The PDK used here is IHP SG13G2 with a modified .lib file: the timing, capacitance and power values were changed, while the .lef, .gds and wire RC files are unchanged. All results below are for the modified .lib, and differ from what the original PDK gives.

`config.mk`:
```
export PLATFORM = ihp-sg13g2
export DESIGN_NAME = bcd_display_scan
export DESIGN_NICKNAME = d
export VERILOG_FILES = /design/src/rtl/bcd_display_scan.sv
export SDC_FILE = /design/constraint.sdc
export NUM_CORES = 1
export LEC_CHECK = 0
export ABC_AREA = 1
export ABC_CLOCK_PERIOD_IN_PS = 1640
export BUFFER_PORTS_ARGS = -buffer_cell sg13g2_buf_4
export CORE_AREA = 20 20 83 86
export CTS_CLUSTER_DIAMETER = 200
export DETAILED_ROUTE_END_ITERATION = 10
export DIE_AREA = 0 0 103 106
export GPL_ROUTABILITY_DRIVEN = 1
export LIB_FILES = /design/modified/sg13g2_stdcell_typ_1p20V_25C.lib
export PLACE_DENSITY = 0.83
export SYNTH_ARGS = -nofsm -noshare
export SYNTH_HDL_FRONTEND = slang
export SYNTH_SLANG_ARGS = --single-unit
```
`constraint.sdc`:
```
create_clock -name clk -period 1.64 [get_ports clk]
set_clock_uncertainty 0.2 [all_clocks]
set_input_delay 0.41 -clock clk [delete_from_list [all_inputs] [get_ports clk]]
set_output_delay 0.41 -clock clk [all_outputs]
set_load 0.01 [all_outputs]
```
`src/rtl/bcd_display_scan.sv`:
```
// Two-digit multiplexed 7-segment driver for a BCD adder result.
// Units slot shows the captured sum, tens slot shows the carry.
module bcd_display_scan #(
  parameter int unsigned REFRESH_DIV = 50000
) (
  input  logic       clk,
  input  logic       rst_n,
  input  logic       load,
  input  logic [3:0] sum,
  input  logic       carry,
  output logic [6:0] seg,
  output logic [1:0] an,
  output logic       err
);

  localparam int unsigned CW =
    (REFRESH_DIV > 2) ? $clog2(REFRESH_DIV) : 1;
  localparam logic [CW-1:0] LAST = CW'(REFRESH_DIV - 1);

  localparam logic [6:0] SEG_E     = 7'b1001111;
  localparam logic [6:0] SEG_ONE   = 7'b0110000;
  localparam logic [6:0] SEG_BLANK = 7'b0000000;

  logic [CW-1:0] cnt;
  logic          sel;
  logic [3:0]    cap_sum;
  logic          cap_carry;
  logic          wrap;
  logic [6:0]    units_seg;
  logic [6:0]    tens_seg;
  logic          bad_digit;

  assign wrap = (cnt == LAST);

  always_ff @(posedge clk or negedge rst_n) begin
    if (!rst_n) begin
      cnt <= '0;
      sel <= 1'b0;
    end else if (wrap) begin
      cnt <= '0;
      sel <= ~sel;
    end else begin
      cnt <= cnt + 1'b1;
    end
  end

  always_ff @(posedge clk or negedge rst_n) begin
    if (!rst_n) begin
      cap_sum   <= 4'd0;
      cap_carry <= 1'b0;
    end else if (load) begin
      cap_sum   <= sum;
      cap_carry <= carry;
    end
  end

  always_comb begin
    units_seg = SEG_E;
    bad_digit = 1'b0;
    unique case (cap_sum)
      4'd0:    units_seg = 7'b1111110;
      4'd1:    units_seg = 7'b0110000;
      4'd2:    units_seg = 7'b1101101;
      4'd3:    units_seg = 7'b1111001;
      4'd4:    units_seg = 7'b0110011;
      4'd5:    units_seg = 7'b1011011;
      4'd6:    units_seg = 7'b1011111;
      4'd7:    units_seg = 7'b1110000;
      4'd8:    units_seg = 7'b1111111;
      4'd9:    units_seg = 7'b1111011;
      default: begin
        units_seg = SEG_E;
        bad_digit = 1'b1;
      end
    endcase
  end

  // leading zero is blanked but its digit enable stays on
  assign tens_seg = cap_carry ? SEG_ONE : SEG_BLANK;

  always_comb begin
    seg = units_seg;
    an  = 2'b01;
    unique case (1'b1)
      sel: begin
        seg = tens_seg;
        an  = 2'b10;
      end
      default: begin
        seg = units_seg;
        an  = 2'b01;
      end
    endcase
  end

  assign err = bad_digit;

endmodule

```
`ihp-sg13g2_excerpts/config.mk`:
```
# From ihp-sg13g2/config.mk (excerpt)
# A value set with ?= is a default, which the design's own settings replace.
export DONT_USE_CELLS += \
sg13g2_lgcp_1 \
sg13g2_sighold \
sg13g2_slgcp_1 \
sg13g2_dfrbp_2
export MIN_ROUTING_LAYER    ?= Metal2
export MAX_ROUTING_LAYER    ?= Metal5
```
`ihp-sg13g2_excerpts/tech.lef`:
```
# From ihp-sg13g2/lef/sg13g2_tech.lef (excerpt)
LAYER Metal1
  TYPE ROUTING ;
  DIRECTION HORIZONTAL ;
  PITCH 0.42 ;
  WIDTH 0.16 ;
END Metal1
LAYER Metal2
  TYPE ROUTING ;
  DIRECTION VERTICAL ;
  PITCH 0.48 ;
  WIDTH 0.20 ;
END Metal2
LAYER Metal3
  TYPE ROUTING ;
  DIRECTION HORIZONTAL ;
  PITCH 0.42 ;
  WIDTH 0.20 ;
END Metal3
LAYER Metal4
  TYPE ROUTING ;
  DIRECTION VERTICAL ;
  PITCH 0.48 ;
  WIDTH 0.20 ;
END Metal4
LAYER Metal5
  TYPE ROUTING ;
  DIRECTION HORIZONTAL ;
  PITCH 0.42 ;
  WIDTH 0.20 ;
END Metal5
# From ihp-sg13g2/lef/sg13g2_stdcell.lef (excerpt)
SITE CoreSite
  CLASS CORE ;
  SIZE 0.48 BY 3.78 ;
END CoreSite
```
`ihp-sg13g2_excerpts/setRC.tcl`:
```
# From ihp-sg13g2/setRC.tcl (excerpt)
# kohm/um and pF/um, for estimates until the routed wires are extracted.
set_layer_rc -layer Metal2 -resistance 2.53519E-03 -capacitance 1.69121E-04
set_layer_rc -layer Metal3 -resistance 1.54329E-03 -capacitance 1.82832E-04
set_layer_rc -layer Metal4 -resistance 6.31424E-04 -capacitance 1.66454E-04
set_layer_rc -layer Metal5 -resistance 6.84051E-04 -capacitance 8.57431E-05
set_wire_rc -signal -resistance 2.07259E-03 -capacitance 1.73072E-04
set_wire_rc -clock -resistance 2.48603E-03 -capacitance 1.44812E-04
```
`ihp-sg13g2_excerpts/modified/cells.lib`:
```
/* modified .lib (not the original values) */
/* An excerpt, not the whole library; the values are the modified ones that the flow read. Cells:
   for some kinds of gate, the type with the most total area after synthesis of run 1. Some cells of
   the worst setup path after layout of run 1 are included. Delay tables are given for some arcs of
   that path, cut to the rows and columns near its slews and loads. The other tables are samples,
   cut to their first index points. Other cells, attributes and tables are omitted. */
/* /design/modified/sg13g2_stdcell_typ_1p20V_25C.lib (modified) */
library (sg13g2_stdcell_typ_1p20V_25C) {
  delay_model : table_lookup;
  capacitive_load_unit (1,pf);
  leakage_power_unit : "1pW";
  time_unit : "1ns";
  voltage_unit : "1V";
  input_threshold_pct_fall : 50;
  input_threshold_pct_rise : 50;
  nom_voltage : 1.2;
  output_threshold_pct_fall : 50;
  output_threshold_pct_rise : 50;
  slew_lower_threshold_pct_fall : 20;
  slew_lower_threshold_pct_rise : 20;
  slew_upper_threshold_pct_fall : 80;
  slew_upper_threshold_pct_rise : 80;
  power_lut_template (POWER_7x7ds1) {
    variable_1 : input_transition_time;
    variable_2 : total_output_net_capacitance;
  }
  lu_table_template (TIMING_DELAY_7x7ds1) {
    variable_1 : input_net_transition;
    variable_2 : total_output_net_capacitance;
  }
  power_lut_template (passive_POWER_7x1ds1) {
    variable_1 : input_transition_time;
  }
  cell (sg13g2_a21oi_1) {
    area : 9.072;
    cell_leakage_power : 137.372;
    pin (Y) {
      direction : "output";
      function : "!((A1*A2)+B1)";
      timing () {
        related_pin : "A1";
        timing_sense : negative_unate;
        timing_type : combinational;
        cell_rise (TIMING_DELAY_7x7ds1) {
          index_1 ("0.0186, 0.0966, 0.174");
          index_2 ("0.001, 0.0234, 0.039");
          values ( \
            "0.0576995, 0.219805, 0.330545", \
            "0.0893568, 0.259729, 0.370991", \
            "0.106686, 0.293296, 0.405974" \
          );
        }
      }
      internal_power () {
        related_pin : "B1";
        rise_power (POWER_7x7ds1) {
          index_1 ("0.0186, 0.0966");
          index_2 ("0.001, 0.0234");
          values ( \
            "0.00332922, 0.00399347", \
            "0.00324097, 0.00362402" \
          );
        }
      }
    }
    pin (A1) {
      direction : "input";
      capacitance : 0.00301392;
      rise_capacitance : 0.00298592;
      fall_capacitance : 0.00304192;
    }
    pin (A2) {
      direction : "input";
      capacitance : 0.00304949;
      rise_capacitance : 0.00309582;
      fall_capacitance : 0.00300316;
    }
    pin (B1) {
      direction : "input";
      capacitance : 0.00287829;
      rise_capacitance : 0.0029488;
      fall_capacitance : 0.00280779;
    }
  }
  cell (sg13g2_buf_1) {
    area : 7.2576;
    cell_leakage_power : 122.452;
    pin (X) {
      direction : "output";
      function : "A";
    }
    pin (A) {
      direction : "input";
      capacitance : 0.00316875;
      rise_capacitance : 0.00320982;
      fall_capacitance : 0.00312767;
    }
  }
  cell (sg13g2_buf_4) {
    area : 14.5152;
    pin (X) {
      direction : "output";
      function : "A";
      timing () {
        related_pin : "A";
        timing_sense : positive_unate;
        timing_type : combinational;
        cell_fall (TIMING_DELAY_7x7ds1) {
          index_1 ("0.0966, 0.174");
          index_2 ("0.001, 0.0936");
          values ( \
            "0.0868652, 0.143598", \
            "0.108337, 0.166884" \
          );
        }
      }
    }
    pin (A) {
      direction : "input";
      capacitance : 0.00518301;
      rise_capacitance : 0.00540288;
      fall_capacitance : 0.00496315;
    }
  }
  cell (sg13g2_dfrbpq_1) {
    area : 48.9888;
    cell_leakage_power : 929.139;
    pin (Q) {
      direction : "output";
      function : "IQ";
    }
    pin (CLK) {
      direction : "input";
      capacitance : 0.00393295;
      rise_capacitance : 0.00421648;
      fall_capacitance : 0.00360216;
      internal_power () {
        rise_power (passive_POWER_7x1ds1) {
          index_1 ("0.0186, 0.0966");
          values ( \
            "0.0144713, 0.0139653" \
          );
        }
      }
    }
    pin (D) {
      direction : "input";
      capacitance : 0.00201586;
      rise_capacitance : 0.00200153;
      fall_capacitance : 0.0020302;
    }
    pin (RESET_B) {
      direction : "input";
      capacitance : 0.00722306;
      rise_capacitance : 0.00723716;
      fall_capacitance : 0.0072113;
    }
    ff (IQ,IQN) {
      clear : "RESET_B'";
      clocked_on : "CLK";
      next_state : "D";
    }
  }
  cell (sg13g2_dfrbpq_2) {
    area : 50.8032;
    pin (Q) {
      direction : "output";
      function : "IQ";
      timing () {
        related_pin : "CLK";
        timing_sense : non_unate;
        timing_type : rising_edge;
        cell_rise (TIMING_DELAY_7x7ds1) {
          index_1 ("0.0186, 0.0966");
          index_2 ("0.001, 0.0468");
          values ( \
            "0.147382, 0.210536", \
            "0.180425, 0.243571" \
          );
        }
      }
    }
    pin (CLK) {
      direction : "input";
      capacitance : 0.00394627;
      rise_capacitance : 0.00423028;
      fall_capacitance : 0.00361491;
    }
    pin (D) {
      direction : "input";
      capacitance : 0.00202106;
      rise_capacitance : 0.00200693;
      fall_capacitance : 0.0020352;
    }
    pin (RESET_B) {
      direction : "input";
      capacitance : 0.00728562;
      rise_capacitance : 0.00730033;
      fall_capacitance : 0.00727337;
    }
    ff (IQ,IQN) {
      clear : "RESET_B'";
      clocked_on : "CLK";
      next_state : "D";
    }
  }
  cell (sg13g2_inv_1) {
    area : 5.4432;
    cell_leakage_power : 73.7137;
    pin (Y) {
      direction : "output";
      function : "!(A)";
      internal_power () {
        related_pin : "A";
        rise_power (POWER_7x7ds1) {
          index_1 ("0.0186, 0.0966");
          index_2 ("0.001, 0.0234");
          values ( \
            "0.00156392, 0.00201111", \
            "0.00156346, 0.00176218" \
          );
        }
      }
    }
    pin (A) {
      direction : "input";
      capacitance : 0.00341227;
      rise_capacitance : 0.00347385;
      fall_capacitance : 0.00335069;
    }
  }
  cell (sg13g2_inv_4) {
    area : 10.8864;
    pin (Y) {
      direction : "output";
      function : "!(A)";
      timing () {
        related_pin : "A";
        timing_sense : negative_unate;
        timing_type : combinational;
        cell_fall (TIMING_DELAY_7x7ds1) {
          index_1 ("0.0186, 0.0966");
          index_2 ("0.001, 0.0936");
          values ( \
            "0.0230957, 0.102402", \
            "0.045412, 0.167101" \
          );
        }
      }
    }
    pin (A) {
      direction : "input";
      capacitance : 0.0133531;
      rise_capacitance : 0.0135925;
      fall_capacitance : 0.0131136;
    }
  }
  cell (sg13g2_nand2_1) {
    area : 7.2576;
    cell_leakage_power : 121.056;
    pin (Y) {
      direction : "output";
      function : "!(A*B)";
      timing () {
        related_pin : "A";
        timing_sense : negative_unate;
        timing_type : combinational;
        cell_rise (TIMING_DELAY_7x7ds1) {
          index_1 ("0.0186, 0.0966");
          index_2 ("0.001, 0.0234");
          values ( \
            "0.022718, 0.0868603", \
            "0.0437056, 0.129513" \
          );
        }
      }
    }
    pin (A) {
      direction : "input";
      capacitance : 0.00279935;
      rise_capacitance : 0.00283981;
      fall_capacitance : 0.00275889;
    }
    pin (B) {
      direction : "input";
      capacitance : 0.00288878;
      rise_capacitance : 0.00300315;
      fall_capacitance : 0.00277439;
    }
  }
  cell (sg13g2_nor2_1) {
    area : 7.2576;
    cell_leakage_power : 98.679;
    pin (Y) {
      direction : "output";
      function : "!(A+B)";
    }
    pin (A) {
      direction : "input";
      capacitance : 0.00437858;
      rise_capacitance : 0.00433754;
      fall_capacitance : 0.00441962;
    }
    pin (B) {
      direction : "input";
      capacitance : 0.00420345;
      rise_capacitance : 0.00430959;
      fall_capacitance : 0.00409729;
    }
  }
  cell (sg13g2_nor2_2) {
    area : 10.8864;
    pin (Y) {
      direction : "output";
      function : "!(A+B)";
      timing () {
        related_pin : "B";
        timing_sense : negative_unate;
        timing_type : combinational;
        cell_rise (TIMING_DELAY_7x7ds1) {
          index_1 ("0.0186, 0.0966, 0.174");
          index_2 ("0.001, 0.0234, 0.039");
          values ( \
            "0.0282654, 0.0903787, 0.131927", \
            "0.0469423, 0.12125, 0.163732", \
            "0.0565529, 0.147068, 0.193307" \
          );
        }
      }
    }
    pin (A) {
      direction : "input";
      capacitance : 0.00835678;
      rise_capacitance : 0.00829094;
      fall_capacitance : 0.00842262;
    }
    pin (B) {
      direction : "input";
      capacitance : 0.00807022;
      rise_capacitance : 0.00828161;
      fall_capacitance : 0.00785881;
    }
  }
  cell (sg13g2_o21ai_1) {
    area : 9.072;
    cell_leakage_power : 173.497;
    pin (Y) {
      direction : "output";
      function : "!((A1+A2)*B1)";
      timing () {
        related_pin : "A1";
        timing_sense : negative_unate;
        timing_type : combinational;
        cell_rise (TIMING_DELAY_7x7ds1) {
          index_1 ("0.0186, 0.0966");
          index_2 ("0.001, 0.0234");
          values ( \
            "0.101599, 0.339913", \
            "0.144929, 0.389169" \
          );
        }
      }
    }
    pin (A1) {
      direction : "input";
      capacitance : 0.00377614;
      rise_capacitance : 0.00387988;
      fall_capacitance : 0.00367239;
    }
    pin (A2) {
      direction : "input";
      capacitance : 0.00374147;
      rise_capacitance : 0.00395084;
      fall_capacitance : 0.0035321;
    }
    pin (B1) {
      direction : "input";
      capacitance : 0.00359479;
      rise_capacitance : 0.00369557;
      fall_capacitance : 0.003494;
    }
  }
  cell (sg13g2_xnor2_1) {
    area : 14.5152;
    cell_leakage_power : 237.616;
    pin (Y) {
      direction : "output";
      function : "!(A^B)";
      timing () {
        related_pin : "A";
        timing_sense : non_unate;
        timing_type : combinational;
        cell_rise (TIMING_DELAY_7x7ds1) {
          index_1 ("0.0186, 0.0966");
          index_2 ("0.001, 0.0234, 0.039");
          values ( \
            "0.0516763, 0.177094, 0.26253", \
            "0.0778409, 0.207654, 0.293435" \
          );
        }
      }
    }
    pin (A) {
      direction : "input";
      capacitance : 0.00573423;
      rise_capacitance : 0.00576808;
      fall_capacitance : 0.00570037;
    }
    pin (B) {
      direction : "input";
      capacitance : 0.00519008;
      rise_capacitance : 0.0052118;
      fall_capacitance : 0.00516835;
    }
  }
}
```
Results with the modified .lib:
The excerpt's cells in the synthesized netlist of run 1
cells by type
  library cell                   number  area of all instances (um2)
  dfrbpq_1                       22      1,077.8
  inv_1                          18      98.0
  a21oi_1                        10      90.7
  o21ai_1                        10      90.7
  nor2_1                         12      87.1
  nand2_1                        11      79.8
  xnor2_1                        5       72.6
  buf_1                          1       7.3
  types not in the excerpt (11)  32      350.2
  total                          121     1,954.1

Slew, load and delay along the final worst setup path of run 1
Extracted parasitics: loads include the wires, and delays are computed at the effective capacitance, not at the whole load.

start of the path
  path kind = flip-flop to output port
  clock arrival at the launching flip-flop = 0.1935 ns

arcs
  library cell  pins    transitions  wire delay to the input (ns)  input slew (ns)  fanout  load (pF)  cell delay (ns)  arrival at the output (ns)
  dfrbpq_2      CLK->Q  rise->rise   0.0000                        0.0711           2       0.0190     0.1942           0.3877
  inv_4         A->Y    rise->fall   0.0002                        0.0448           5       0.0299     0.0596           0.4476
  nor2_2        B->Y    fall->rise   0.0002                        0.0461           2       0.0153     0.0772           0.5250
  inv_2         A->Y    rise->fall   0.0002                        0.0743           2       0.0099     0.0623           0.5876
  o21ai_1       A1->Y   fall->rise   0.0001                        0.0421           1       0.0077     0.1867           0.7743
  o21ai_1       B1->Y   rise->fall   0.0001                        0.1699           1       0.0093     0.1702           0.9446
  buf_4         A->X    fall->fall   0.0002                        0.1336           1       0.0130     0.1045           1.0493

end of the path
  arrival time = 1.0496 ns
  required time = 1.0300 ns
  setup slack = -0.0196 ns

Results with the modified .lib:
==> out/summary.txt, run 1 <==
Run status: finished, violations left
Failing checks: negative setup slack
Placer Congestion: 0.5059
N_diodes: 0
Number of antenna violations at the first check in global routing: 0
DP Worst Slack: 30.29 ps
N_taps: 0
Reg clk slew, reported paths: 70 ps
Metal4 Track Usage GR: 0.004598
Hold Path Class: reg2reg
Worst r2r dst: cnt[15]
Fmax: 602.6 MHz
Finished Layout Cells: 160
CP max stage delay: 190 ps
Routed Antenna Nets: 0
Final Hold Vio Count: 0
Max-cap violations: 0
Nature of the critical path startpoint: flip-flop
CORE AREA: 3774 um2
First-pass GRT wire length: 5.695 mm
Cells after Synth: 121
IO Port Bufs: 17
Power Total: 1315 uW
Final wirelength: 3.456 mm
Clock Latency Late Sink: 190 ps
Final Worst Setup Slack: -19.59 ps
Layout overhead on the synthesized area: 23.49%
RR Startpoint: cnt[0]
Register area: 1083 um2
Synth Area per Inst: 16.15 um2
Slew margin rel.: 0.8902
Worst hold endpoint: cnt[1]
Avg WL per Cell: 21.60 um
Total grt overflow: 0
Critical path endpoint category: primary output
CTS root buffer: buf_2
Vias/cell: 5.944
Slew @ Worst Pin: 275.2 ps
Fin crit share: 1.012
GR Util All Layers: 0.04922
Max Slew Vio Count: 0
Synth cell types: 19
Hold path depth: 1
Synthesized area: 1954 um2
RSZ-0062 raised after global routing: yes
Max-fanout violation count: 0
Cts bufs inserted: 5
Busiest layer in global routing: Metal2
Post-DP HPWL: 2.557 mm
Worst Path Arrival: 1050 ps
CP delay by family, top: compound AO/OA/AOI/OAI gates
Vias in the first global route: 967
Ys Warns: 1
Clk sinks: 22
WP data required: 1030 ps
Power per Cell Area: 544.7 nW/um2
Crit-path max FO: 5
Ports: 18
Slowest cell on crit path: dfrbpq_2
Die Height: 106 um
Largest net degree at the start of global routing: 9
Most used cell, CP: o21ai_1
Fin Setup TNS: -47.61 ps
# rows: 16
Routing usage on Metal3: 0.07077
DRC violations left: 0
Syn Nets: 129
Initial DRC count: 49
Worst reg2reg setup slack: 140 ps
Sequential cell area fraction in the yosys report: 0.5515
Share of layout cells above drive strength 1: 0.2625
Core Util, Final: 0.6394
Maximum root-to-sink buffer count: 2
Fin crit period: 1660 ps
Die Wd: 103 um
Hold-fix buffers, CTS: 0
Hold Crit Start: cnt[1]
Setup Crit Path Kind: reg2out
Metal2 usage: 0.1315
FF-to-FF path depth: 9
Final setup fails: 4
Buf/Inv on CP: 3
Area of the multi-input gates: 774.7 um2
Initial Utilization: 0.5178
Worst VDD drop: 2.025 mV
Nets: 168
DR pass1 iterations: 4
CTS tree: done
Vias: 951
Leakage: 0.1819 uW
Flops & latches, synth: 22
Filler instances: 197
Die ar.: 10920 um2
H-tree depth: 2
Worst path cell trace: inv_4, nor2_2, inv_2, o21ai_1, o21ai_1, buf_4
Cells after DPL: 145
worst register-to-register path, delay by kind of cell, from the launching register on:
| kind | cells | stage delay [ps] |
|---|---|---|
| simple gates | 9 | 990 |
| flops | 1 | 200 |
state kept, by name (all words and copies together), names as in the netlist:
register	cells
sel	1
cap_sum	4
cap_carry	1
cnt	16
Yosys cell counts:
cell type / number / area [um2]
a21o_1: 1 / 12.70
a21oi_1: 10 / 90.72
buf_1: 1 / 7.258
dfrbpq_1: 22 / 1078
inv_1: 18 / 97.98
inv_2: 2 / 14.52
nand2_1: 11 / 79.83
nand2_2: 1 / 10.89
nand3_1: 2 / 18.14
nand4_1: 4 / 43.55
nor2_1: 12 / 87.09
nor2b_1: 3 / 27.22
nor2b_2: 2 / 25.40
nor3_1: 6 / 54.43
nor3_2: 1 / 16.33
nor4_1: 5 / 54.43
o21ai_1: 10 / 90.72
xnor2_1: 5 / 72.58
xor2_1: 5 / 72.58
layout by cell type, fill, tap and decap left out, types with 3 or more instances in the layout:
master,n
nor2_1,10
dfrbpq_2,3
nor2b_1,3
buf_2,7
nand4_1,4
nor4_1,5
o21ai_1,10
inv_2,5
xor2_1,5
dfrbpq_1,19
xnor2_1,5
nand2_1,11
buf_1,16
nor3_1,6
inv_1,13
buf_4,17
a21oi_1,8
layout make-up:
type / instances / area share
clock buffers: 7 / 0.02632
inverters: 20 / 0.05338
multi-input cells: 78 / 0.3211
flip-flops and latches: 22 / 0.4489
repair buffers: 33 / 0.1504
kinds of logic (layout without fill, tap and decap cells):
group,after synthesis,after routing,share of synthesized area
DFF,22,22,0.5515
AOI/OAI and AO/OA,21,21,0.09935
buffers and inverters,21,60,0.06128
xor gates and xnor gates,10,10,0.07428
and+or+nand+nor,47,47,0.2136
power by group:
part / switching, uW / total, uW / internal, uW
combinational: 60.7 / 125 / 64.3
clock: 142 / 236 / 93.2
sequential: 7.86 / 954 / 946
how the worst max path moves through the flow:
stage               startpoint  cells past startpoint  endpoint
CTS                 cap_sum[1]                      5    seg[5]
detailed placement  cap_sum[1]                      6    seg[4]
floorplan               cnt[0]                      9   cnt[15]
finish              cap_sum[1]                      6    seg[4]
global placement    cap_sum[0]                      5    seg[5]
global route        cap_sum[2]                      6    seg[4]
stage by stage:
step | hold slack [ps] | instance area (um2)
global route | 86.68 | 2413
CTS | 74.38 | 2415
finish | 68.21 | 2413
floorplan | 37.91 | 1954
global placement | 46.12 | 2252
detailed placement | 61.62 | 2252
routing by layer:
metal,vias up,routed length (um)
Metal1,492,-
Metal2,426,1856
Metal3,33,1410
Metal4,0,189
Metal5,-,0
what timing repair did:
item                                    CTS  global route
resized for setup                        13             1
setup buffers                             9             2
pin swaps                                 3             2
endpoints found under the setup margin    5             7
No activity file was read; power rests on OpenSTA's default activity.
==> run 2: changes to the inputs <==
--- a/config.mk
+++ b/config.mk
@@ -6,12 +6,12 @@
 export NUM_CORES = 1
 export LEC_CHECK = 0
 export ABC_AREA = 1
-export ABC_CLOCK_PERIOD_IN_PS = 1640
+export ABC_CLOCK_PERIOD_IN_PS = 1900
 export BUFFER_PORTS_ARGS = -buffer_cell sg13g2_buf_4
-export CORE_AREA = 20 20 83 86
+export CORE_MARGIN = 20
+export CORE_UTILIZATION = 50
 export CTS_CLUSTER_DIAMETER = 200
 export DETAILED_ROUTE_END_ITERATION = 10
-export DIE_AREA = 0 0 103 106
 export GPL_ROUTABILITY_DRIVEN = 1
 export LIB_FILES = /design/modified/sg13g2_stdcell_typ_1p20V_25C.lib
 export PLACE_DENSITY = 0.83
==> constraint.sdc (replaced) <==
create_clock -name clk -period 1.9 [get_ports clk]
set_clock_uncertainty 0.2 [all_clocks]
set_input_delay 0.475 -clock clk [delete_from_list [all_inputs] [get_ports clk]]
set_output_delay 0.475 -clock clk [all_outputs]
set_load 0.01 [all_outputs]
Results with the modified .lib:
==> run 2 against run 1 <==
The run now ends clean. Core utilization rose by 2.4 points. Combinational power fell by 23%. First-iteration DRC count rose by 29%. Sequential power fell by 14%. Wire length fell by 9.4%. Design area fell by 3.5%. Final cell count fell by 5.0%. Worst hold slack improved by 3.9 ps. Clock power fell by 13%. Flip-flop and latch count did not move. Global-route usage fell by 0.28 points. Die area fell by 3.7%. Highest routed layer unchanged.
==> out/summary.txt, run 2 (same netlist as run 1, synthesis figures left out) <==
Power per Cell Area: 481.2 nW/um2
CORE AREA: 3511 um2
Most common cell after layout, fill and taps aside: dfrbpq_1
N_taps: 0
Combinational power share: 0.086
Ports: 18
Clock Latency Late Sink: 190 ps
H-tree depth: 2
Worst hold endpoint: cnt[1]
Slew @ Worst Pin: 293.7 ps
Worst VDD drop: 3.375 mV
WP data required: 1220 ps
Hold Path Class: reg2reg
Vias in the first global route: 901
Total grt overflow: 0
Share of layout cells above drive strength 1: 0.2237
Max-cap violations: 0
Slew margin rel.: 0.8829
Critical path endpoint category: primary output
Core Util, Final: 0.6636
Biggest register: cnt
# rows: 15
Fin crit share: 0.9531
Post-DP HPWL: 2.448 mm
Worst Path Arrival: 1140 ps
Power Total: 1121 uW
Sequential power share: 0.731
DP Worst Slack: 252.0 ps
IO Port Bufs: 17
Final setup fails: 0
Nature of the critical path startpoint: flip-flop
Routed Antenna Nets: 0
CTS tree: done
Highest-count cells in the layout ignoring fill and taps: dfrbpq_1 (22), buf_4 (17), inv_1 (16)
DR pass1 iterations: 4
Max Slew Vio Count: 0
Worst reg2reg setup slack: 280 ps
Fin Setup TNS: 0 ps
Initial Utilization: 0.5566
Die Height: 102.5 um
RR Startpoint: cnt[0]
Clk sinks: 22
Die Wd: 102.5 um
DRC violations left: 0
Crit-path max FO: 4
Reg clk slew, reported paths: 70 ps
Avg WL per Cell: 20.61 um
Buf/Inv on CP: 2
First-pass GRT wire length: 5.299 mm
Placer Congestion: 0.4957
Hold path depth: 1
Worst r2r dst: cnt[15]
Max reg flops: 16
Final Hold Vio Count: 0
Setup Crit Path Kind: reg2out
N_diodes: 0
Clk pwr share: 0.183
Layout overhead on the synthesized area: 19.22%
Final Worst Setup Slack: 89.05 ps
GR Util All Layers: 0.04646
Internal power: 944.3 uW
Maximum root-to-sink buffer count: 2
CP max stage delay: 220 ps
FF-to-FF path depth: 10
Initial DRC count: 63
Vias: 867
Nets: 160
CP delay by family, top: compound AO/OA/AOI/OAI gates
Leakage: 0.1667 uW
Hold Crit Start: cnt[1]
Die ar.: 10510 um2
Net Sw Frac: 0.1575
Number of antenna violations at the first check in global routing: 0
P_sw: 176.5 uW
Most used cell, CP: o21ai_1
CTS root buffer: buf_2
Vias/cell: 5.704
Fin crit period: 1811 ps
Max-fanout violation count: 0
Final wirelength: 3.132 mm
Fmax: 552.2 MHz
Slowest cell on crit path: dfrbpq_1
Run status: finished, final reports clean
Worst path cell trace: inv_2, o21ai_1, o21ai_1, o21ai_1, buf_4
Cts bufs inserted: 5
Largest net degree at the start of global routing: 9
Regs by FF count: cnt x16, cap_sum x4
Hold-fix buffers, CTS: 0
==> run 2: through the flow <==
stage	area, um2	cells	hold WS (ps)
floorplan	1954	121	37.91
global placement	2223	141	50.69
detailed placement	2223	141	53.41
CTS	2286	148	74.29
global route	2330	152	92.82
finish	2330	152	72.14
==> run 2: what timing repair did <==
action                                 CTS  global route
resized for setup                        0             4
endpoints found under the hold margin    0             0
setup buffers                            0             4
setup endpoints to repair                0             5
==> run 2: per-layer routing <==
layer	global-route usage	routed length, um	vias up
Metal1	-	-	474
Metal2	0.1253	1713	376
Metal3	0.06806	1333	17
Metal4	0	84	0
Metal5	0	0	-
==> run 2: worst reg2reg max path, stage by stage, from the launching register on <==
cell and delay (ps):
dfrbpq_1 200, nand2_2 100, nor3_2 130, nand4_1 140
buf_2 100, nor2b_2 60, nand4_1 210, nor2b_2 130
nand3_1 110, nand2_1 50, nor2b_1 80
==> run 2: final cells by class <==
class	instances	area, um2
inverters	20	119.8
clock buffers	7	63.50
repair buffers	25	306.6
flip-flops and latches	22	1078
multi-input cells	78	762.0
fillers	165	1181
==> run 2: worst max-delay path by stage <==
stage / start / to / cells after the start
2_1_floorplan: cnt[0] / cnt[15] / 9
3_3_place_gp: cap_sum[1] / seg[5] / 6
3_5_place_dp: cnt[0] / cnt[15] / 9
4_1_cts: cap_sum[1] / seg[5] / 6
5_1_grt: cap_sum[0] / seg[5] / 5
6_report: cap_sum[0] / seg[5] / 5
==> run 2: power by group through the flow <==
stage / clock (uW) / combinational [uW] / sequential, uW
floorplan: 0 / 38.7 / 834
global placement: 0 / 91.4 / 834
detailed placement: 0 / 93.2 / 834
CTS: 210 / 93.7 / 818
global route: 225 / 106 / 819
finish: 205 / 96.5 / 820
==> run 3: changes to the inputs <==
--- a/config.mk
+++ b/config.mk
@@ -6,15 +6,14 @@
 export NUM_CORES = 1
 export LEC_CHECK = 0
 export ABC_AREA = 1
-export ABC_CLOCK_PERIOD_IN_PS = 1900
+export ABC_CLOCK_PERIOD_IN_PS = 1520
 export BUFFER_PORTS_ARGS = -buffer_cell sg13g2_buf_4
-export CORE_MARGIN = 20
 export CORE_UTILIZATION = 50
 export CTS_CLUSTER_DIAMETER = 200
 export DETAILED_ROUTE_END_ITERATION = 10
 export GPL_ROUTABILITY_DRIVEN = 1
 export LIB_FILES = /design/modified/sg13g2_stdcell_typ_1p20V_25C.lib
-export PLACE_DENSITY = 0.83
+export PLACE_DENSITY = 0.86
 export SYNTH_ARGS = -nofsm -noshare
 export SYNTH_HDL_FRONTEND = slang
 export SYNTH_SLANG_ARGS = --single-unit
==> constraint.sdc (replaced) <==
create_clock -name clk -period 1.52 [get_ports clk]
set_clock_uncertainty 0.2 [all_clocks]
set_input_delay 0.38 -clock clk [delete_from_list [all_inputs] [get_ports clk]]
set_output_delay 0.38 -clock clk [all_outputs]
set_load 0.01 [all_outputs]
Results with the modified .lib:
==> run 3 against run 2 <==
Design area up 10%. Critical path depth up 3. Critical path type unchanged. Flip-flop and latch count unchanged. Sequential power up 26%. Final cell count up 14%. Highest routed layer is now Metal5. Sequential share of layout area down 3.8 points. The flow now finishes with violations (negative setup slack).
==> out/summary.txt, run 3 (same netlist as run 1, synthesis figures left out) <==
N_taps: 0
Setup Crit Path Kind: reg2out
Most common cell after layout, fill and taps aside: buf_1
Highest-count cells in the layout ignoring fill and taps: buf_1 (29), buf_4 (17), dfrbpq_1 (15)
Reg clk slew, reported paths: 70 ps
Total grt overflow: 0
Maximum root-to-sink buffer count: 2
Share of layout cells above drive strength 1: 0.3218
Die Wd: 97.52 um
Leakage: 0.1698 uW
CTS tree: done
Fmax: 605.9 MHz
Largest net degree at the start of global routing: 8
Fin crit share: 1.086
Crit-path max FO: 5
Initial DRC count: 82
Post-route cell area: 2567 um2
Post-DP HPWL: 2.624 mm
Worst VDD drop: 2.537 mV
Final wirelength: 3.789 mm
Hold Path Class: reg2reg
Max Slew Vio Count: 0
First-pass GRT wire length: 5.428 mm
Initial Utilization: 0.5218
Finished Layout Cells: 174
Vias: 1039
IO Port Bufs: 17
Failing checks: negative setup slack
Max reg flops: 16
Vias/cell: 5.971
RSZ-0062 raised after global routing: yes
Clk sinks: 22
Regs by FF count: cnt x16, cap_sum x4
Max-cap violations: 0
Routed Antenna Nets: 0
Critical path endpoint category: primary output
Vias in the first global route: 919
Die Height: 97.52 um
DRC violations left: 0
Final Worst Setup Slack: -130.5 ps
Layout overhead on the synthesized area: 31.38%
Final Hold Vio Count: 0
Biggest register: cnt
Clock Latency Late Sink: 180 ps
Ports: 18
Power per Cell Area: 557.3 nW/um2
# rows: 16
Worst reg2reg setup slack: 40 ps
WP data required: 940 ps
Nets: 182
Avg WL per Cell: 21.78 um
Cells after DPL: 147
CORE AREA: 3745 um2
Max-fanout violation count: 0
H-tree depth: 2
Nature of the critical path startpoint: flip-flop
Slew @ Worst Pin: 275.9 ps
Hold-fix buffers, CTS: 0
DP Worst Slack: 0.2505 ps
DR pass1 iterations: 4
N_diodes: 0
Fin crit period: 1650 ps
Number of antenna violations at the first check in global routing: 0
CTS root buffer: buf_2
Die ar.: 9509 um2
GR Util All Layers: 0.05229
Placer Congestion: 0.4604
Run status: finished, violations left
Hold Worst Slack: 102.1 ps
Worst Path Arrival: 1070 ps
Post-Place Cell Area: 2266 um2
Final setup fails: 6
Cts bufs inserted: 5
Slew margin rel.: 0.8900
-- run 3: worst paths after layout --
path | end | startpoint | cells past startpoint
max | seg[3] | cap_sum[1] | 8
min | cnt[12] | cnt[12] | 1
max reg2reg | cnt[15] | cnt[0] | 9
min reg2reg | cnt[12] | cnt[12] | 1
max in group asynchronous | cap_sum[0] | rst_n | 2
min in group asynchronous | cnt[7] | rst_n | 1
-- run 3: worst max-delay path: stages, from the launching register on --
cell and delay (ps):
dfrbpq_2 200, inv_4 60, buf_1 80, nor2_2 100
inv_4 70, buf_1 70, a21oi_2 120, a21oi_2 110
buf_4 80
-- run 3: what timing repair did --
item	4_1_cts	5_1_grt
endpoints found under the setup margin	7	10
pin swaps	4	9
resized for setup	18	12
setup buffers	5	15
gates cloned	0	0
-- run 3: final cells by class --
class	count	area [um2]
sequential	22	1090
fill	166	1178
inverter	20	137.9
clock buffer	7	63.50
timing repair buffer	47	466.3
multi-input combinational	78	809.2
-- run 3: per-layer routing --
metal / part of all wire / wire length [um] / GRT usage / vias up
Metal1: - / - / - / 522
Metal3: 0.38 / 1449 / 0.07380 / 37
Metal5: 0.0053 / 20 / 0 / -
Metal2: 0.56 / 2132 / 0.1429 / 476
Metal4: 0.049 / 187 / 0.002118 / 4
-- run 3: per-stage QoR --
step	TNS, ps	utilization	power [uW]
after floorplan	0	-	1091
after CTS	-191.5	0.6458	1411
after global routing	-1126	0.6856	1466
after global placement	0	0.6051	1159
final	-618.7	0.6856	1431
after detailed placement	0	0.6051	1162
-- run 3: power breakdown --
| part | switching (uW) | internal [uW] |
|---|---|---|
| clock | 142 | 101 |
| sequential | 9.97 | 1020 |
| combinational | 74.6 | 79.2 |
| total | 227 | 1200 |
